===== config.mk =====
export PLATFORM = asap7
export DESIGN_NAME = mac_share_arb
export DESIGN_NICKNAME = d
export VERILOG_FILES = /design/src/rtl/mac_share_arb.sv
export SDC_FILE = /design/constraint.sdc
export NUM_CORES = 1
export LEC_CHECK = 0
export ABC_AREA = 1
export ABC_CLOCK_PERIOD_IN_PS = 260
export CAP_MARGIN = 15
export CORE_AREA = 1 1 23.4 12.5
export CORNER = BC
export CTS_CLUSTER_DIAMETER = 40
export DETAILED_ROUTE_END_ITERATION = 12
export DIE_AREA = 0 0 24.4 13.5
export DONT_BUFFER_PORTS = 1
export GPL_TIMING_DRIVEN = 0
export PLACE_DENSITY = 0.65
export SLEW_MARGIN = 25
export SYNTH_ARGS = -nofsm -noshare
export SYNTH_HDL_FRONTEND = slang
export SYNTH_SLANG_ARGS = --single-unit

===== constraint.sdc =====
# times in ps, capacitances in fF
create_clock -name clk -period 260 [get_ports clk]
set_input_delay 0 -clock clk [delete_from_list [all_inputs] [get_ports clk]]
set_output_delay 0 -clock clk [all_outputs]
set_load 0.5 [all_outputs]

===== src/rtl/mac_share_arb.sv =====
// mac_share_arb: round-robin arbiter in front of one shared combinational
// multiply-accumulate unit (R = A*B + C). Stage 1 holds the granted job's
// operands and drives the mac; stage 2 captures the mac result and presents
// it, tagged with the requester index, on a single response port.
//
// Handshake semantics (both request and response side): a transfer happens on
// a rising clock edge where valid and ready are both high. A requester keeps
// valid and its operands steady until it sees ready. req_ready never depends
// on anything but the arbiter state, pipeline occupancy, rsp_ready and
// req_valid, and at most one req_ready bit is high in any cycle. Once
// rsp_valid rises, rsp_r/rsp_id hold until the cycle rsp_ready is high.
module mac_share_arb #(
    parameter int NREQ = 4,
    parameter int IDW  = 3
) (
    input  logic                 clk,
    input  logic                 rst,
    input  logic [NREQ-1:0]      req_valid,
    input  logic [16*NREQ-1:0]   req_a,
    input  logic [16*NREQ-1:0]   req_b,
    input  logic [16*NREQ-1:0]   req_c,
    output logic [NREQ-1:0]      req_ready,
    output logic                 rsp_valid,
    input  logic                 rsp_ready,
    output logic [31:0]          rsp_r,
    output logic [IDW-1:0]       rsp_id,
    output logic [15:0]          mac_a,
    output logic [15:0]          mac_b,
    output logic [15:0]          mac_c,
    input  logic [31:0]          mac_r
);

    localparam int               PADW    = 2 ** IDW;
    localparam logic [IDW:0]     NREQ_X  = (IDW+1)'(NREQ);
    localparam logic [IDW-1:0]   LAST_ID = IDW'(NREQ - 1);

    // Round-robin pointer: the index scanned first in the next grant search.
    logic [IDW-1:0]   rr_ptr;

    // Stage 1: operands of the job currently on the mac inputs.
    logic             s1_valid;
    logic [15:0]      s1_a;
    logic [15:0]      s1_b;
    logic [15:0]      s1_c;
    logic [IDW-1:0]   s1_id;

    // Stage 2: captured result waiting for the consumer.
    logic             s2_valid;

    // Arbitration and flow-control terms.
    logic [PADW-1:0]  valid_pad;
    logic [IDW:0]     scan_idx;
    logic             grant_valid;
    logic [IDW-1:0]   grant_idx;
    logic [IDW-1:0]   next_ptr;
    logic [15:0]      sel_a;
    logic [15:0]      sel_b;
    logic [15:0]      sel_c;
    logic             s2_free;
    logic             s1_adv;
    logic             s1_load_ok;
    logic             accept;

    // Widen req_valid to the full ID range so it can be indexed by an ID.
    always_comb begin
        valid_pad              = '0;
        valid_pad[NREQ-1:0]    = req_valid;
    end

    // Grant search: first asserted request at or after rr_ptr, wrapping.
    always_comb begin
        grant_valid = 1'b0;
        grant_idx   = '0;
        scan_idx    = '0;
        for (int k = 0; k < NREQ; k++) begin
            scan_idx = {1'b0, rr_ptr} + (IDW+1)'(k);
            if (scan_idx >= NREQ_X) begin
                scan_idx = scan_idx - NREQ_X;
            end
            if (!grant_valid && valid_pad[scan_idx[IDW-1:0]]) begin
                grant_valid = 1'b1;
                grant_idx   = scan_idx[IDW-1:0];
            end
        end
    end

    // Operand mux for the granted requester.
    always_comb begin
        sel_a = '0;
        sel_b = '0;
        sel_c = '0;
        for (int i = 0; i < NREQ; i++) begin
            if (grant_idx == IDW'(i)) begin
                sel_a = req_a[16*i +: 16];
                sel_b = req_b[16*i +: 16];
                sel_c = req_c[16*i +: 16];
            end
        end
    end

    // Pipeline flow control: s2 drains when taken, s1 moves when s2 can take it.
    always_comb begin
        s2_free    = !s2_valid || rsp_ready;
        s1_adv     = s1_valid && s2_free;
        s1_load_ok = !s1_valid || s1_adv;
        accept     = !rst && grant_valid && s1_load_ok;
        next_ptr   = (grant_idx == LAST_ID) ? '0 : grant_idx + IDW'(1);
    end

    // One-hot ready toward the granted requester; nothing is offered in reset.
    always_comb begin
        req_ready = '0;
        for (int i = 0; i < NREQ; i++) begin
            req_ready[i] = accept && (grant_idx == IDW'(i));
        end
    end

    // Pointer moves past the winner only on an actual accept.
    always_ff @(posedge clk) begin
        if (rst) begin
            rr_ptr <= '0;
        end else if (accept) begin
            rr_ptr <= next_ptr;
        end
    end

    // Stage 1: load on accept, empty when the job moves on with no replacement.
    always_ff @(posedge clk) begin
        if (rst) begin
            s1_valid <= 1'b0;
            s1_a     <= '0;
            s1_b     <= '0;
            s1_c     <= '0;
            s1_id    <= '0;
        end else if (accept) begin
            s1_valid <= 1'b1;
            s1_a     <= sel_a;
            s1_b     <= sel_b;
            s1_c     <= sel_c;
            s1_id    <= grant_idx;
        end else if (s1_adv) begin
            s1_valid <= 1'b0;
        end
    end

    // Stage 2: capture the mac result as the job leaves stage 1.
    always_ff @(posedge clk) begin
        if (rst) begin
            s2_valid <= 1'b0;
            rsp_r    <= '0;
            rsp_id   <= '0;
        end else if (s1_adv) begin
            s2_valid <= 1'b1;
            rsp_r    <= mac_r;
            rsp_id   <= s1_id;
        end else if (s2_valid && rsp_ready) begin
            s2_valid <= 1'b0;
        end
    end

    // The mac sees stage-1 operands; they hold their last value when s1 empties.
    always_comb begin
        mac_a     = s1_a;
        mac_b     = s1_b;
        mac_c     = s1_c;
        rsp_valid = s2_valid;
    end

endmodule


; Word level (Yosys, flattened, before mapping)
; Cells that the tools add are included.
[word_totals]
output_inout_bits = 88
latch_bits = 0
romBits = 0
inputBits = 231
register_bits = 91
mem_count = 0
elab_cells = 87
mem_bits_rw = 0
[classes]
n_mux = 37
n_div = 0
order_cmp = 8
shifts = 0
n_eq_ne = 3
mul = 0
n_addsub = 8
reduce_logical = 22
n_bitwise = 0
[op_table]
columns = op, n
row1 = $mux W16, 12
row2 = $mux W3, 9
row3 = $lt A3 B4 Y1 const B, 4
row4 = $bmux W1 S3, 4
row5 = $ge A4 B3 Y1 const B, 3
row6 = $mux W1, 12
row7 = $sub A3 B3 Y3 const B, 4
row8 = $logic_and A1 B1 Y1, 11
row9 = $add A3 B2 Y4 const B, 2
row10 = $eq A3 B2 Y1 const B, 2
row11 = $logic_not A1 Y1, 6
row12 = $add A3 B1 Y4 const B, 1
row13 = $reduce_bool A2 Y1, 2
row14 = $add A3 B1 Y3 const B, 1
row15 = $eq A3 B1 Y1 const B, 1
row16 = $ge A3 B3 Y1 const B, 1
row17 = $logic_not A3 Y1, 1
row18 = $logic_or A1 B1 Y1, 2

; Depth between registers and ports, before layout
; Gate-level depths: netlist of run 1.
[logic_depth]
depth_word = 19
depth_mapped = 16
ltp_nobuf = 12

; Worst setup path after synthesis of run 1
; Ideal clock, no wire load.
[synth_timing]
path_kind = register to register
start = register rr_ptr[0]
end = register s1_b[10] (netlist: mac_b[10])
arrival_ps = 250.5
setup_time_ps = 15.3
required_time_ps = 244.7
stages_incl_launch_ff = 16
n_path_buf = 4
slack_ps = -5.8
period_less_slack_ps = 265.8
path_cell_list = DFFHQNx1 -> BUFx6f -> XOR2x2 -> OAI21x1 -> NAND2x1 -> NAND2x1 -> OAI21x1 -> BUFx3 -> INVx4 -> AOI21x1 -> BUFx4f -> BUFx4f -> NAND2x1 -> NAND2x1 -> OAI21x1 -> NAND2x1
[synth_via]
elab_chain_len = 19
word_cells_on_any_way = 47
cone_classes = 7 x add/sub / 4 x order compare / 3 x eq/ne / 24 x mux / 9 x reduce/logical
[synth_rtl]
columns = item, line
row1 = "start, declared", 38  ; logic [IDW-1:0] rr_ptr;
row2 = "start signal, assigned", 123  ; rr_ptr <= next_ptr;
row3 = "parallel branches: the longest is 19 deep, another holds $add A3 B1 Y4", --
row4 = "end signal, assigned", 138  ; s1_b <= sel_b;
row5 = "end, declared", 43  ; logic [15:0] s1_b;
; Several ways; the timed one is not identified. The select of a mux whose other input is x is not followed.
; A chain may end at the register's enable or synchronous reset.

; Worst setup path in the final report of run 1
[layout_timing]
start = register rr_ptr[0]
end = register s1_c[10] (netlist: mac_c[10])
[layout_via]
elab_chain_len = 19
word_cells_on_any_way = 47
cone_classes = 7 x add/sub / 4 x order compare / 3 x eq/ne / 24 x mux / 9 x reduce/logical
[layout_rtl]
columns = item, line
row1 = "parallel branches: the longest is 19 deep, another holds $add A3 B1 Y4", --
row2 = "end signal, assigned", 139  ; s1_c <= sel_c;
row3 = "end, declared", 44  ; logic [15:0] s1_c;
; Several ways; the timed one is not identified. The select of a mux whose other input is x is not followed.

==> flow_summary.toml, run 1 <==
[sta]
min_period_ps = 273
rsz0062_at_grt = "true"
layout_worst_path_cycle_share_pct = 105
max_slew_margin_pct = 80.1
final-setup-viol-count = 50
setup-tns-final_ps = -395
finClkSkew_ps = 2.28
maxSlewViolCount = 0
timing.final.hold_violations = 48
hold_ws_ps = -16.8
worst_slew_pin_slew_ps = 63.7
timing.fmax_mhz = 3660
setup_ws_ps = -13.3

[critical_path]
worst_r2r_path_depth = 15
critical_path.max_fanout = 6
rrSetupSlack_ps = -13
worstReg2RegEnd = "mac_c[10]"
crit_chain = "BUFx6f, XOR2x2, OAI21x1, NAND2x2, NAND2x1, OAI21x1, BUFx6f, INVx6, AOI21x1, BUFx6f, BUFx12f, NAND2x2, NAND2x1, OAI21x1, NAND2x1"
endpoint_kind = "flip-flop"
worstReg2RegStart = "rr_ptr[0]"
criticalPathCategory = "flip-flop to flip-flop"
crit_path_start_kind = "flip-flop"
timing.critical_path.required_ps = 296
cp_delay_by_family_top = "buffers and inverters"
cpMaxStageDelayCell = "DFFHQNx1_ASAP7_75t_R"
path_buf_inv = 5
critPathMaxStageDelay_ps = 44
critical_path_arrival_ps = 309

[floorplan]
die_area_um2 = 329
core_um2 = 254
die_width_um = 24.4
row_count = 42
initial_utilization_pct = 37.3
floorplan.die.height_um = 13.5
num_io_pins = 319

[cells_and_area]
drive_above_1_share_pct = 49.5
final_nets = 1490
final_cell_count_no_fill = 1348
antenna_cells = 0
post-route-cell-area_um2 = 138
fill_cells = 1170
post_synthesis_to_final_layout_area_growth_pct = 46.3

[cts]
cts.clk_slew.worst_paths_ps = 17
clockBufferDepth = 2
clkLatencyLatePin_ps = 44
cts_buffers = 9
tritoncts = "done"
h-tree-depth = 3
ctsRootBufferMaster = "BUFx8_ASAP7_75t_R"
cts.sinks = 88

[placement]
gp_congestion = 0.573
place.detailed.hpwl_um = 2160
number_of_buffers_added_on_ports = 0
placedInstanceArea_um2 = 97.1
placement.setup.worst_slack_ps = -33.6
placed_cells = 894

[synthesis]
area_share_of_the_largest_cell_type_after_synthesis_pct = 28.0
synthDominantAreaCellType = "NAND2x1_ASAP7_75t_R"
biggest_area_contributors_in_the_synthesized_netlist = "NAND2x1_ASAP7_75t_R, DFFHQNx1_ASAP7_75t_R, NAND3x1_ASAP7_75t_R"
synth-seq-area-share_pct = 27.2
synthMostInstantiatedCell = "NAND2x1_ASAP7_75t_R"
ys.warnings.count = 1
syn_area_per_cell_um2 = 0.117
mappedNetlistNets = 1041
synth_cell_types = 23
ys_dominant_reg_cell = "DFFHQNx1_ASAP7_75t_R"
synthArstFlopShare_pct = 0
synthesis.area_um2 = 94.5
synth_commonest_cells = "NAND2x1_ASAP7_75t_R, INVx1_ASAP7_75t_R, NAND3x1_ASAP7_75t_R"
post_synth_inst_count = 810
postSynthRegisterBits = 88

[routing]
detailedRoute.firstPassIterationCount = 4
remaining_drc_errors = 0
vias_per_cell = 6.54
routed-via-count = 8818
drt-initial-drc-count = 129
drtAntennaViolNets = 0
finalWirelength_um = 3250
routed_wire_length_per_instance_um = 2.41

[global_route]
first_global_vias = 7526
groute.usage.overall_pct = 10.6
grt_pass1_wl_um = 4190
grt_start_max_net_pins = 20
grt_remaining_overflow = 0

[run_status]
failed_checks = "hold timing, setup timing"
status = "finished with violations"

[pwr]
p_leak_uw = 0.0902
vdd_drop_max_v = 0.0168
cellPowerDensity_mw_per_mm2 = 39200
total_power_uw = 5420

[worst_hold_path]
hold_end = "mac_b[15]"
worst_hold_path_type = "primary input to flip-flop"
whs_path_depth = 5
holdCritStartpoint = "req_b[15]"

[run]
cap_viol_max_count = 0
## placed cells by master (no fill, tap or decap), drive strengths merged
cell,Yosys,routed
AO21,1,1
BUF,55,503
XNOR2,1,1
AND2,6,6
TIELO,1,1
NAND3,99,99
NOR2,14,14
CKINVDC,0,4
AOI21,10,10
AND3,1,1
NAND2,302,302
DFFHQN,88,88
AO22,2,2
XOR2,1,1
INV,101,103
OR2,1,1
OA21,71,71
OAI21,56,56
## flip-flops by register name, indices dropped and copies added, names as in the netlist
register / count
mac_a: 16
mac_b: 16
mac_c: 16
rr_ptr: 2
rsp_id: 2
rsp_r: 32
rsp_valid: 1
s1_id: 2
s1_valid: 1
## power breakdown
| group | internal [uW] | switching (uW) |
|---|---|---|
| registers | 826 | 47.0 |
| logic | 1580 | 2500 |
| clock network | 234 | 242 |
| total | 2640 | 2790 |
## logic make-up (layout without fill, tap and decap cells)
family / count (synthesis) / after routing / synth area share (%)
buffers and inverters: 156 / 610 / 9.46
DFF: 88 / 88 / 27.2
xor gates and xnor gates: 2 / 2 / 0.340
AOI/OAI and AO/OA: 140 / 140 / 16.2
other: 1 / 1 / 0.0463
and+or+nand+nor: 423 / 423 / 46.8
## area by class of cell
cell class	instances	area (um2)	area share [%]
Timing Repair Buffer	440	33.5	24.2
Multi-Input combinational cell	565	62.2	45.0
Buffer	53	6.20	4.48
Clock inverter	6	1.59	1.15
Clock buffer	10	2.01	1.46
Inverter	101	4.59	3.32
Sequential cell	88	25.7	18.6
Tap cell	84	2.45	1.77
Tie cell	1	0.0437	0.0316
## per-stage QoR
stage | util, % | hold slack, ps
floorplan | - | -5.27
global placement | 38.3 | -4.32
detailed placement | 38.3 | -4.60
CTS | 47.2 | -31.4
global route | 54.5 | -18.7
finish | 54.5 | -16.8
## worst register-to-register path, stage delays in order (launching register included)
cell	delay, ps
DFFHQNx1_ASAP7_75t_R	44
BUFx6f_ASAP7_75t_R	19
XOR2x2_ASAP7_75t_R	31
OAI21x1_ASAP7_75t_R	12
NAND2x2_ASAP7_75t_R	15
NAND2x1_ASAP7_75t_R	10
OAI21x1_ASAP7_75t_R	12
BUFx6f_ASAP7_75t_R	17
INVx6_ASAP7_75t_R	8
AOI21x1_ASAP7_75t_R	18
BUFx6f_ASAP7_75t_R	21
BUFx12f_ASAP7_75t_R	17
NAND2x2_ASAP7_75t_R	11
NAND2x1_ASAP7_75t_R	10
OAI21x1_ASAP7_75t_R	9
NAND2x1_ASAP7_75t_R	12
## worst max-delay path by stage
| stage | startpoint | to | depth (start not counted) |
|---|---|---|---|
| 6_report | rr_ptr[0] | mac_c[10] | 15 |
| 5_1_grt | rr_ptr[0] | mac_a[14] | 16 |
| 4_1_cts | rr_ptr[0] | req_ready[3] | 14 |
| 3_5_place_dp | rr_ptr[0] | s1_id[1] | 11 |
| 3_3_place_gp | rr_ptr[0] | s1_id[1] | 11 |
| 2_1_floorplan | rr_ptr[0] | mac_b[10] | 15 |
## metal layers
| layer | global-route usage, % | wire length, um | vias to the layer above |
|---|---|---|---|
| M7 | 0 | 0 | - |
| M6 | 0 | 0 | 0 |
| M5 | 5.21 | 248 | 2 |
| M4 | 6.18 | 403 | 212 |
| M3 | 17.4 | 1410 | 658 |
| M2 | 23.8 | 1190 | 4534 |
| M1 | - | - | 3412 |
## timing repair
action,4_1_cts,5_1_grt
hold endpoints to repair,85,70
hold buffers,188,226
setup buffers,18,3
gates resized for setup,89,31
gates cloned,5,0
endpoints found under the setup margin,56,56
pin swaps,64,65
No activity file was read; power rests on OpenSTA's default activity.
==> run 2, diff against run 1 <==
- SETUP_SLACK_MARGIN: not set -> 40.0
- TNS_END_PERCENT: not set -> 50
==> run 2 against run 1 <==
Compared with the run above: the flow still finishes with violations (hold timing, setup timing); non-clock buffer count rose by 9; clock-buffer cell count rose by 1; core utilization fell by 0.37 points; global-route usage fell by 0.21 points; clock skew rose by 1.2 ps.
==> flow_summary.toml, run 2 (synthesized netlist as in run 1, its figures left out) <==
[sta]
setup_ws_ps = -17.4
maxSlewViolCount = 0
min_period_ps = 277
timing.fmax_mhz = 3600
layout_worst_path_cycle_share_pct = 107
hold_ws_ps = -16.7
finClkSkew_ps = 3.49
final-setup-viol-count = 52
timing.final.hold_violations = 48
rsz0062_at_grt = "true"
max_slew_margin_pct = 79.9
worst_slew_pin_slew_ps = 64.2

[global_route]
grt_pass1_wl_um = 4110
first_global_vias = 7494
grt_start_max_net_pins = 18
groute.usage.overall_pct = 10.4
grt_remaining_overflow = 0

[routing]
finalWirelength_um = 3300
routed-via-count = 9037
routed_wire_length_per_instance_um = 2.43
remaining_drc_errors = 0
detailedRoute.firstPassIterationCount = 4
drtAntennaViolNets = 0
drt-initial-drc-count = 96
vias_per_cell = 6.66

[cts]
cts.clk_slew.worst_paths_ps = 15
cts_buffers = 9
clockBufferDepth = 2
clkLatencyLatePin_ps = 45
tritoncts = "done"
ctsRootBufferMaster = "BUFx8_ASAP7_75t_R"
h-tree-depth = 3
cts.sinks = 88

[cells_and_area]
most_common_cell_after_layout_fill_and_taps_aside = "BUFx2_ASAP7_75t_R"
layout.cells.most_common_list = "BUFx2_ASAP7_75t_R, NAND2x1_ASAP7_75t_R, INVx1_ASAP7_75t_R, NAND3x1_ASAP7_75t_R, DFFHQNx1_ASAP7_75t_R"
final_cell_count_no_fill = 1357
flip_flop_count_of_the_largest_register_after_layout = 32
antenna_cells = 0
largest_register = "rsp_r"
final_nets = 1499
post_synthesis_to_final_layout_area_growth_pct = 45.3
drive_above_1_share_pct = 48.3

[critical_path]
worst_r2r_path_depth = 17
criticalPathCategory = "flip-flop to flip-flop"
critical_path.max_fanout = 10
timing.critical_path.required_ps = 296
crit_path_start_kind = "flip-flop"
endpoint_kind = "flip-flop"
critical_path_arrival_ps = 313

[pwr]
vdd_drop_max_v = 0.0135
p_leak_uw = 0.0887
cellPowerDensity_mw_per_mm2 = 39400
total_power_uw = 5410

[floorplan]
core_um2 = 254
floorplan.die.height_um = 13.5
initial_utilization_pct = 37.3
row_count = 42
num_io_pins = 319
die_width_um = 24.4
die_area_um2 = 329

[run_status]
failed_checks = "hold timing, setup timing"
status = "finished with violations"

[placement]
number_of_buffers_added_on_ports = 0
placed_cells = 894
place.detailed.hpwl_um = 2140
gp_congestion = 0.577

[worst_hold_path]
worst_hold_path_type = "primary input to flip-flop"
whs_path_depth = 5

[run]
cap_viol_max_count = 0
run 2: area by class of cell:
type                    count  area (um2)
multi-input cells         565        60.8
clock inverters             5        1.25
clock buffers              11        2.25
well taps                  84        2.45
flip-flops and latches     88        25.7
tie cells                   1      0.0437
inverters                 101        4.58
repair buffers            447        33.8
fillers                  1127         116
plain buffers              55        6.43
run 2: path summary, 6_finish.rpt:
kind | start | end | slack (ps)
worst min-delay path | req_a[3] | mac_a[3] | -17
worst max register to register | rr_ptr[0] | mac_b[12] | -17
worst max-delay path | rr_ptr[0] | mac_b[12] | -17
worst min register to register | s1_id[1] | rsp_id[1] | 45
run 2: repair_timing:
action,4_1_cts,5_1_grt
pin swaps,12,10
setup buffers,24,3
gates resized for setup,31,43
setup endpoints to repair,56,56
hold buffers,188,228
gates cloned,2,2
endpoints found under the hold margin,86,70
run 2: metal layers:
metal	wire length [um]	GRT usage (%)	share of wire, %	vias up
M1	-	-	-	3432
M2	1230	23.8	37	4637
M3	1420	17.1	43	745
M4	408	5.59	12	223
M5	236	5.00	7.2	0
M6	0	0	0	0
M7	0	0	0	-
run 2: worst max-delay path, stage by stage (launching register included):
cell,delay (ps)
DFFHQNx1_ASAP7_75t_R,44
BUFx6f_ASAP7_75t_R,19
INVx6_ASAP7_75t_R,9
NAND2x2_ASAP7_75t_R,10
AOI21x1_ASAP7_75t_R,13
NOR2x2_ASAP7_75t_R,13
BUFx6f_ASAP7_75t_R,15
NAND2x2_ASAP7_75t_R,5
OAI21x1_ASAP7_75t_R,9
BUFx3_ASAP7_75t_R,18
INVx4_ASAP7_75t_R,8
AOI21x1_ASAP7_75t_R,20
BUFx6f_ASAP7_75t_R,20
BUFx12f_ASAP7_75t_R,15
NAND2x1_ASAP7_75t_R,9
NAND2x1_ASAP7_75t_R,10
OAI21x1_ASAP7_75t_R,8
NAND2x1_ASAP7_75t_R,9
run 2: stage by stage:
stage	utilization (%)	TNS [ps]	hold slack (ps)	worst slack [ps]	instance area, um2
5_1_grt	54.2	-1137	-18.6	-28.7	137
6_report	54.2	-540	-16.7	-17.4	137
3_5_place_dp	38.6	-933	-4.56	-29.8	97.7
2_1_floorplan	-	0	-5.27	2.93	95.3
4_1_cts	46.9	-515	-30.3	-12.7	119
3_3_place_gp	38.6	-851	-4.69	-28.1	97.7
run 2: power by group:
| part | total (uW) | switching, uW | internal, uW |
|---|---|---|---|
| registers | 873 | 46.6 | 826 |
| clock network | 484 | 229 | 254 |
| logic | 4050 | 2480 | 1570 |
| total | 5410 | 2760 | 2650 |
==> run 3, diff against run 2 <==
- SKIP_CTS_REPAIR_TIMING: not set -> 1
==> run 3 against run 2 <==
Compared with the run above: the run still ends with hold timing, setup timing unresolved; register-to-register slack gained 8 ps; core utilization shrank 5.9 points; critical path depth shrank 4; die area is the same; wire length shrank 14%; via count shrank 15%; clock skew shrank 0.52 ps; setup slack gained 5.8 ps; sequential share of layout area grew 2.3 points; final cell count shrank 16%; fmax grew 2.1%; critical endpoint is now req_ready[0].
==> flow_summary.toml, run 3 (synthesized netlist as in run 1, its figures left out) <==
[run_status]
status = "finished with violations"
failed_checks = "hold timing, setup timing"

[sta]
hold_ws_ps = -28.2
max_slew_margin_pct = 80.0
min_period_ps = 272
timing.final.hold_violations = 69
finClkSkew_ps = 2.97
rsz0062_at_grt = "true"
timing.fmax_mhz = 3680
maxSlewViolCount = 0
worst_slew_pin_slew_ps = 63.9
setup_ws_ps = -11.6
final-setup-viol-count = 48
layout_worst_path_cycle_share_pct = 104

[cts]
cts.sinks = 88
cts.clk_slew.worst_paths_ps = 16
cts_buffers = 9
ctsRootBufferMaster = "BUFx8_ASAP7_75t_R"
clkLatencyLatePin_ps = 44
h-tree-depth = 3
clockBufferDepth = 2
tritoncts = "done"

[cells_and_area]
post_synthesis_to_final_layout_area_growth_pct = 29.4
drive_above_1_share_pct = 38.1
layout.cells.most_common_list = "NAND2x1_ASAP7_75t_R, BUFx2_ASAP7_75t_R, INVx1_ASAP7_75t_R"
most_common_cell_after_layout_fill_and_taps_aside = "NAND2x1_ASAP7_75t_R"
largest_register = "rsp_r"
flip_flop_count_of_the_largest_register_after_layout = 32
final_nets = 1285
antenna_cells = 0

[critical_path]
critical_path.max_fanout = 8
critical_path_arrival_ps = 272
worst_r2r_path_depth = 15
endpoint_kind = "output pin"
worstReg2RegStart = "rr_ptr[0]"
timing.critical_path.required_ps = 260
rrSetupSlack_ps = -10
worstReg2RegEnd = "mac_a[5]"
criticalPathCategory = "flip-flop to output pin"
critPathMaxStageDelay_ps = 41
crit_path_start_kind = "flip-flop"
crit_chain = "BUFx6f, INVx6, BUFx3, NOR2x1, OAI21x1, NAND2x2, BUFx3, AOI21x1, INVx1, AOI21x1, BUFx6f, BUFx12f, AND2x2"
cpMaxStageDelayCell = "DFFHQNx1_ASAP7_75t_R"

[worst_hold_path]
worst_hold_path_type = "primary input to flip-flop"
whs_path_depth = 4
hold_end = "mac_a[10]"
holdCritStartpoint = "req_a[42]"

[floorplan]
die_width_um = 24.4
num_io_pins = 319
die_area_um2 = 329
initial_utilization_pct = 37.3
row_count = 42
floorplan.die.height_um = 13.5
core_um2 = 254

[routing]
vias_per_cell = 6.73
finalWirelength_um = 2830
drtAntennaViolNets = 0
m3RoutedLength_um = 1090
route.m4.wl_um = 392
routed_wire_length_per_instance_um = 2.48
m2Wirelength_um = 1100
detailedRoute.firstPassIterationCount = 4
routed-via-count = 7687
remaining_drc_errors = 0
drt-initial-drc-count = 100

[global_route]
first_global_vias = 6141
groute.usage.overall_pct = 9.45
grt_pass1_wl_um = 3670
grt_start_max_net_pins = 18
grt_remaining_overflow = 0

[placement]
placement.setup.worst_slack_ps = -29.8
number_of_buffers_added_on_ports = 0
place.detailed.hpwl_um = 2140
gp_congestion = 0.577

[run]
cap_viol_max_count = 0
run 3: metal layers:
layer	vias to the layer above	GRT usage (%)	share of wire [%]
M6	0	0	0
M2	3872	21.4	39
M4	213	6.88	14
M3	598	13.7	39
M7	-	0	0
M1	3004	-	-
M5	0	5.47	8.8
run 3: cell type report:
class | count | area (um2)
Fill cell | 1219 | 131
Multi-Input combinational cell | 565 | 61.0
Sequential cell | 88 | 25.7
Timing Repair Buffer | 233 | 18.4
Buffer | 55 | 6.58
Inverter | 101 | 4.58
Tap cell | 84 | 2.45
Clock buffer | 11 | 2.25
Clock inverter | 5 | 1.25
Tie cell | 1 | 0.0437
run 3: how the worst max path moves through the flow:
stage               cells past startpoint      start           end  slack (ps)
floorplan                              15  rr_ptr[0]      mac_a[3]           3
CTS                                    13  rr_ptr[0]  req_ready[3]         -45
finish                                 13  rr_ptr[0]  req_ready[0]         -12
detailed placement                     15  rr_ptr[0]     mac_a[12]         -30
global placement                       15  rr_ptr[0]     mac_a[12]         -28
global route                           13  rr_ptr[0]  req_ready[0]         -25
run 3: critical path, delay by kind of cell, from the launching register on:
kind,cells,cell delay (ps)
simple gates,3,32
flops,1,41
buf+inv,7,105
compound gates,3,41
run 3: per-stage QoR:
| step | area [um2] | TNS [ps] | cells | util [%] |
|---|---|---|---|---|
| 2_1_floorplan | 95.3 | 0 | 810 | - |
| 3_3_place_gp | 97.7 | -851 | 894 | 38.6 |
| 3_5_place_dp | 97.7 | -933 | 894 | 38.6 |
| 4_1_cts | 101 | -893 | 910 | 39.9 |
| 5_1_grt | 122 | -846 | 1143 | 48.2 |
| 6_report | 122 | -248 | 1143 | 48.2 |
Power of run 3 is left out: the tool's default activity adds up to more than one toggle a clock period on the data nets, which glitch-free logic cannot reach.
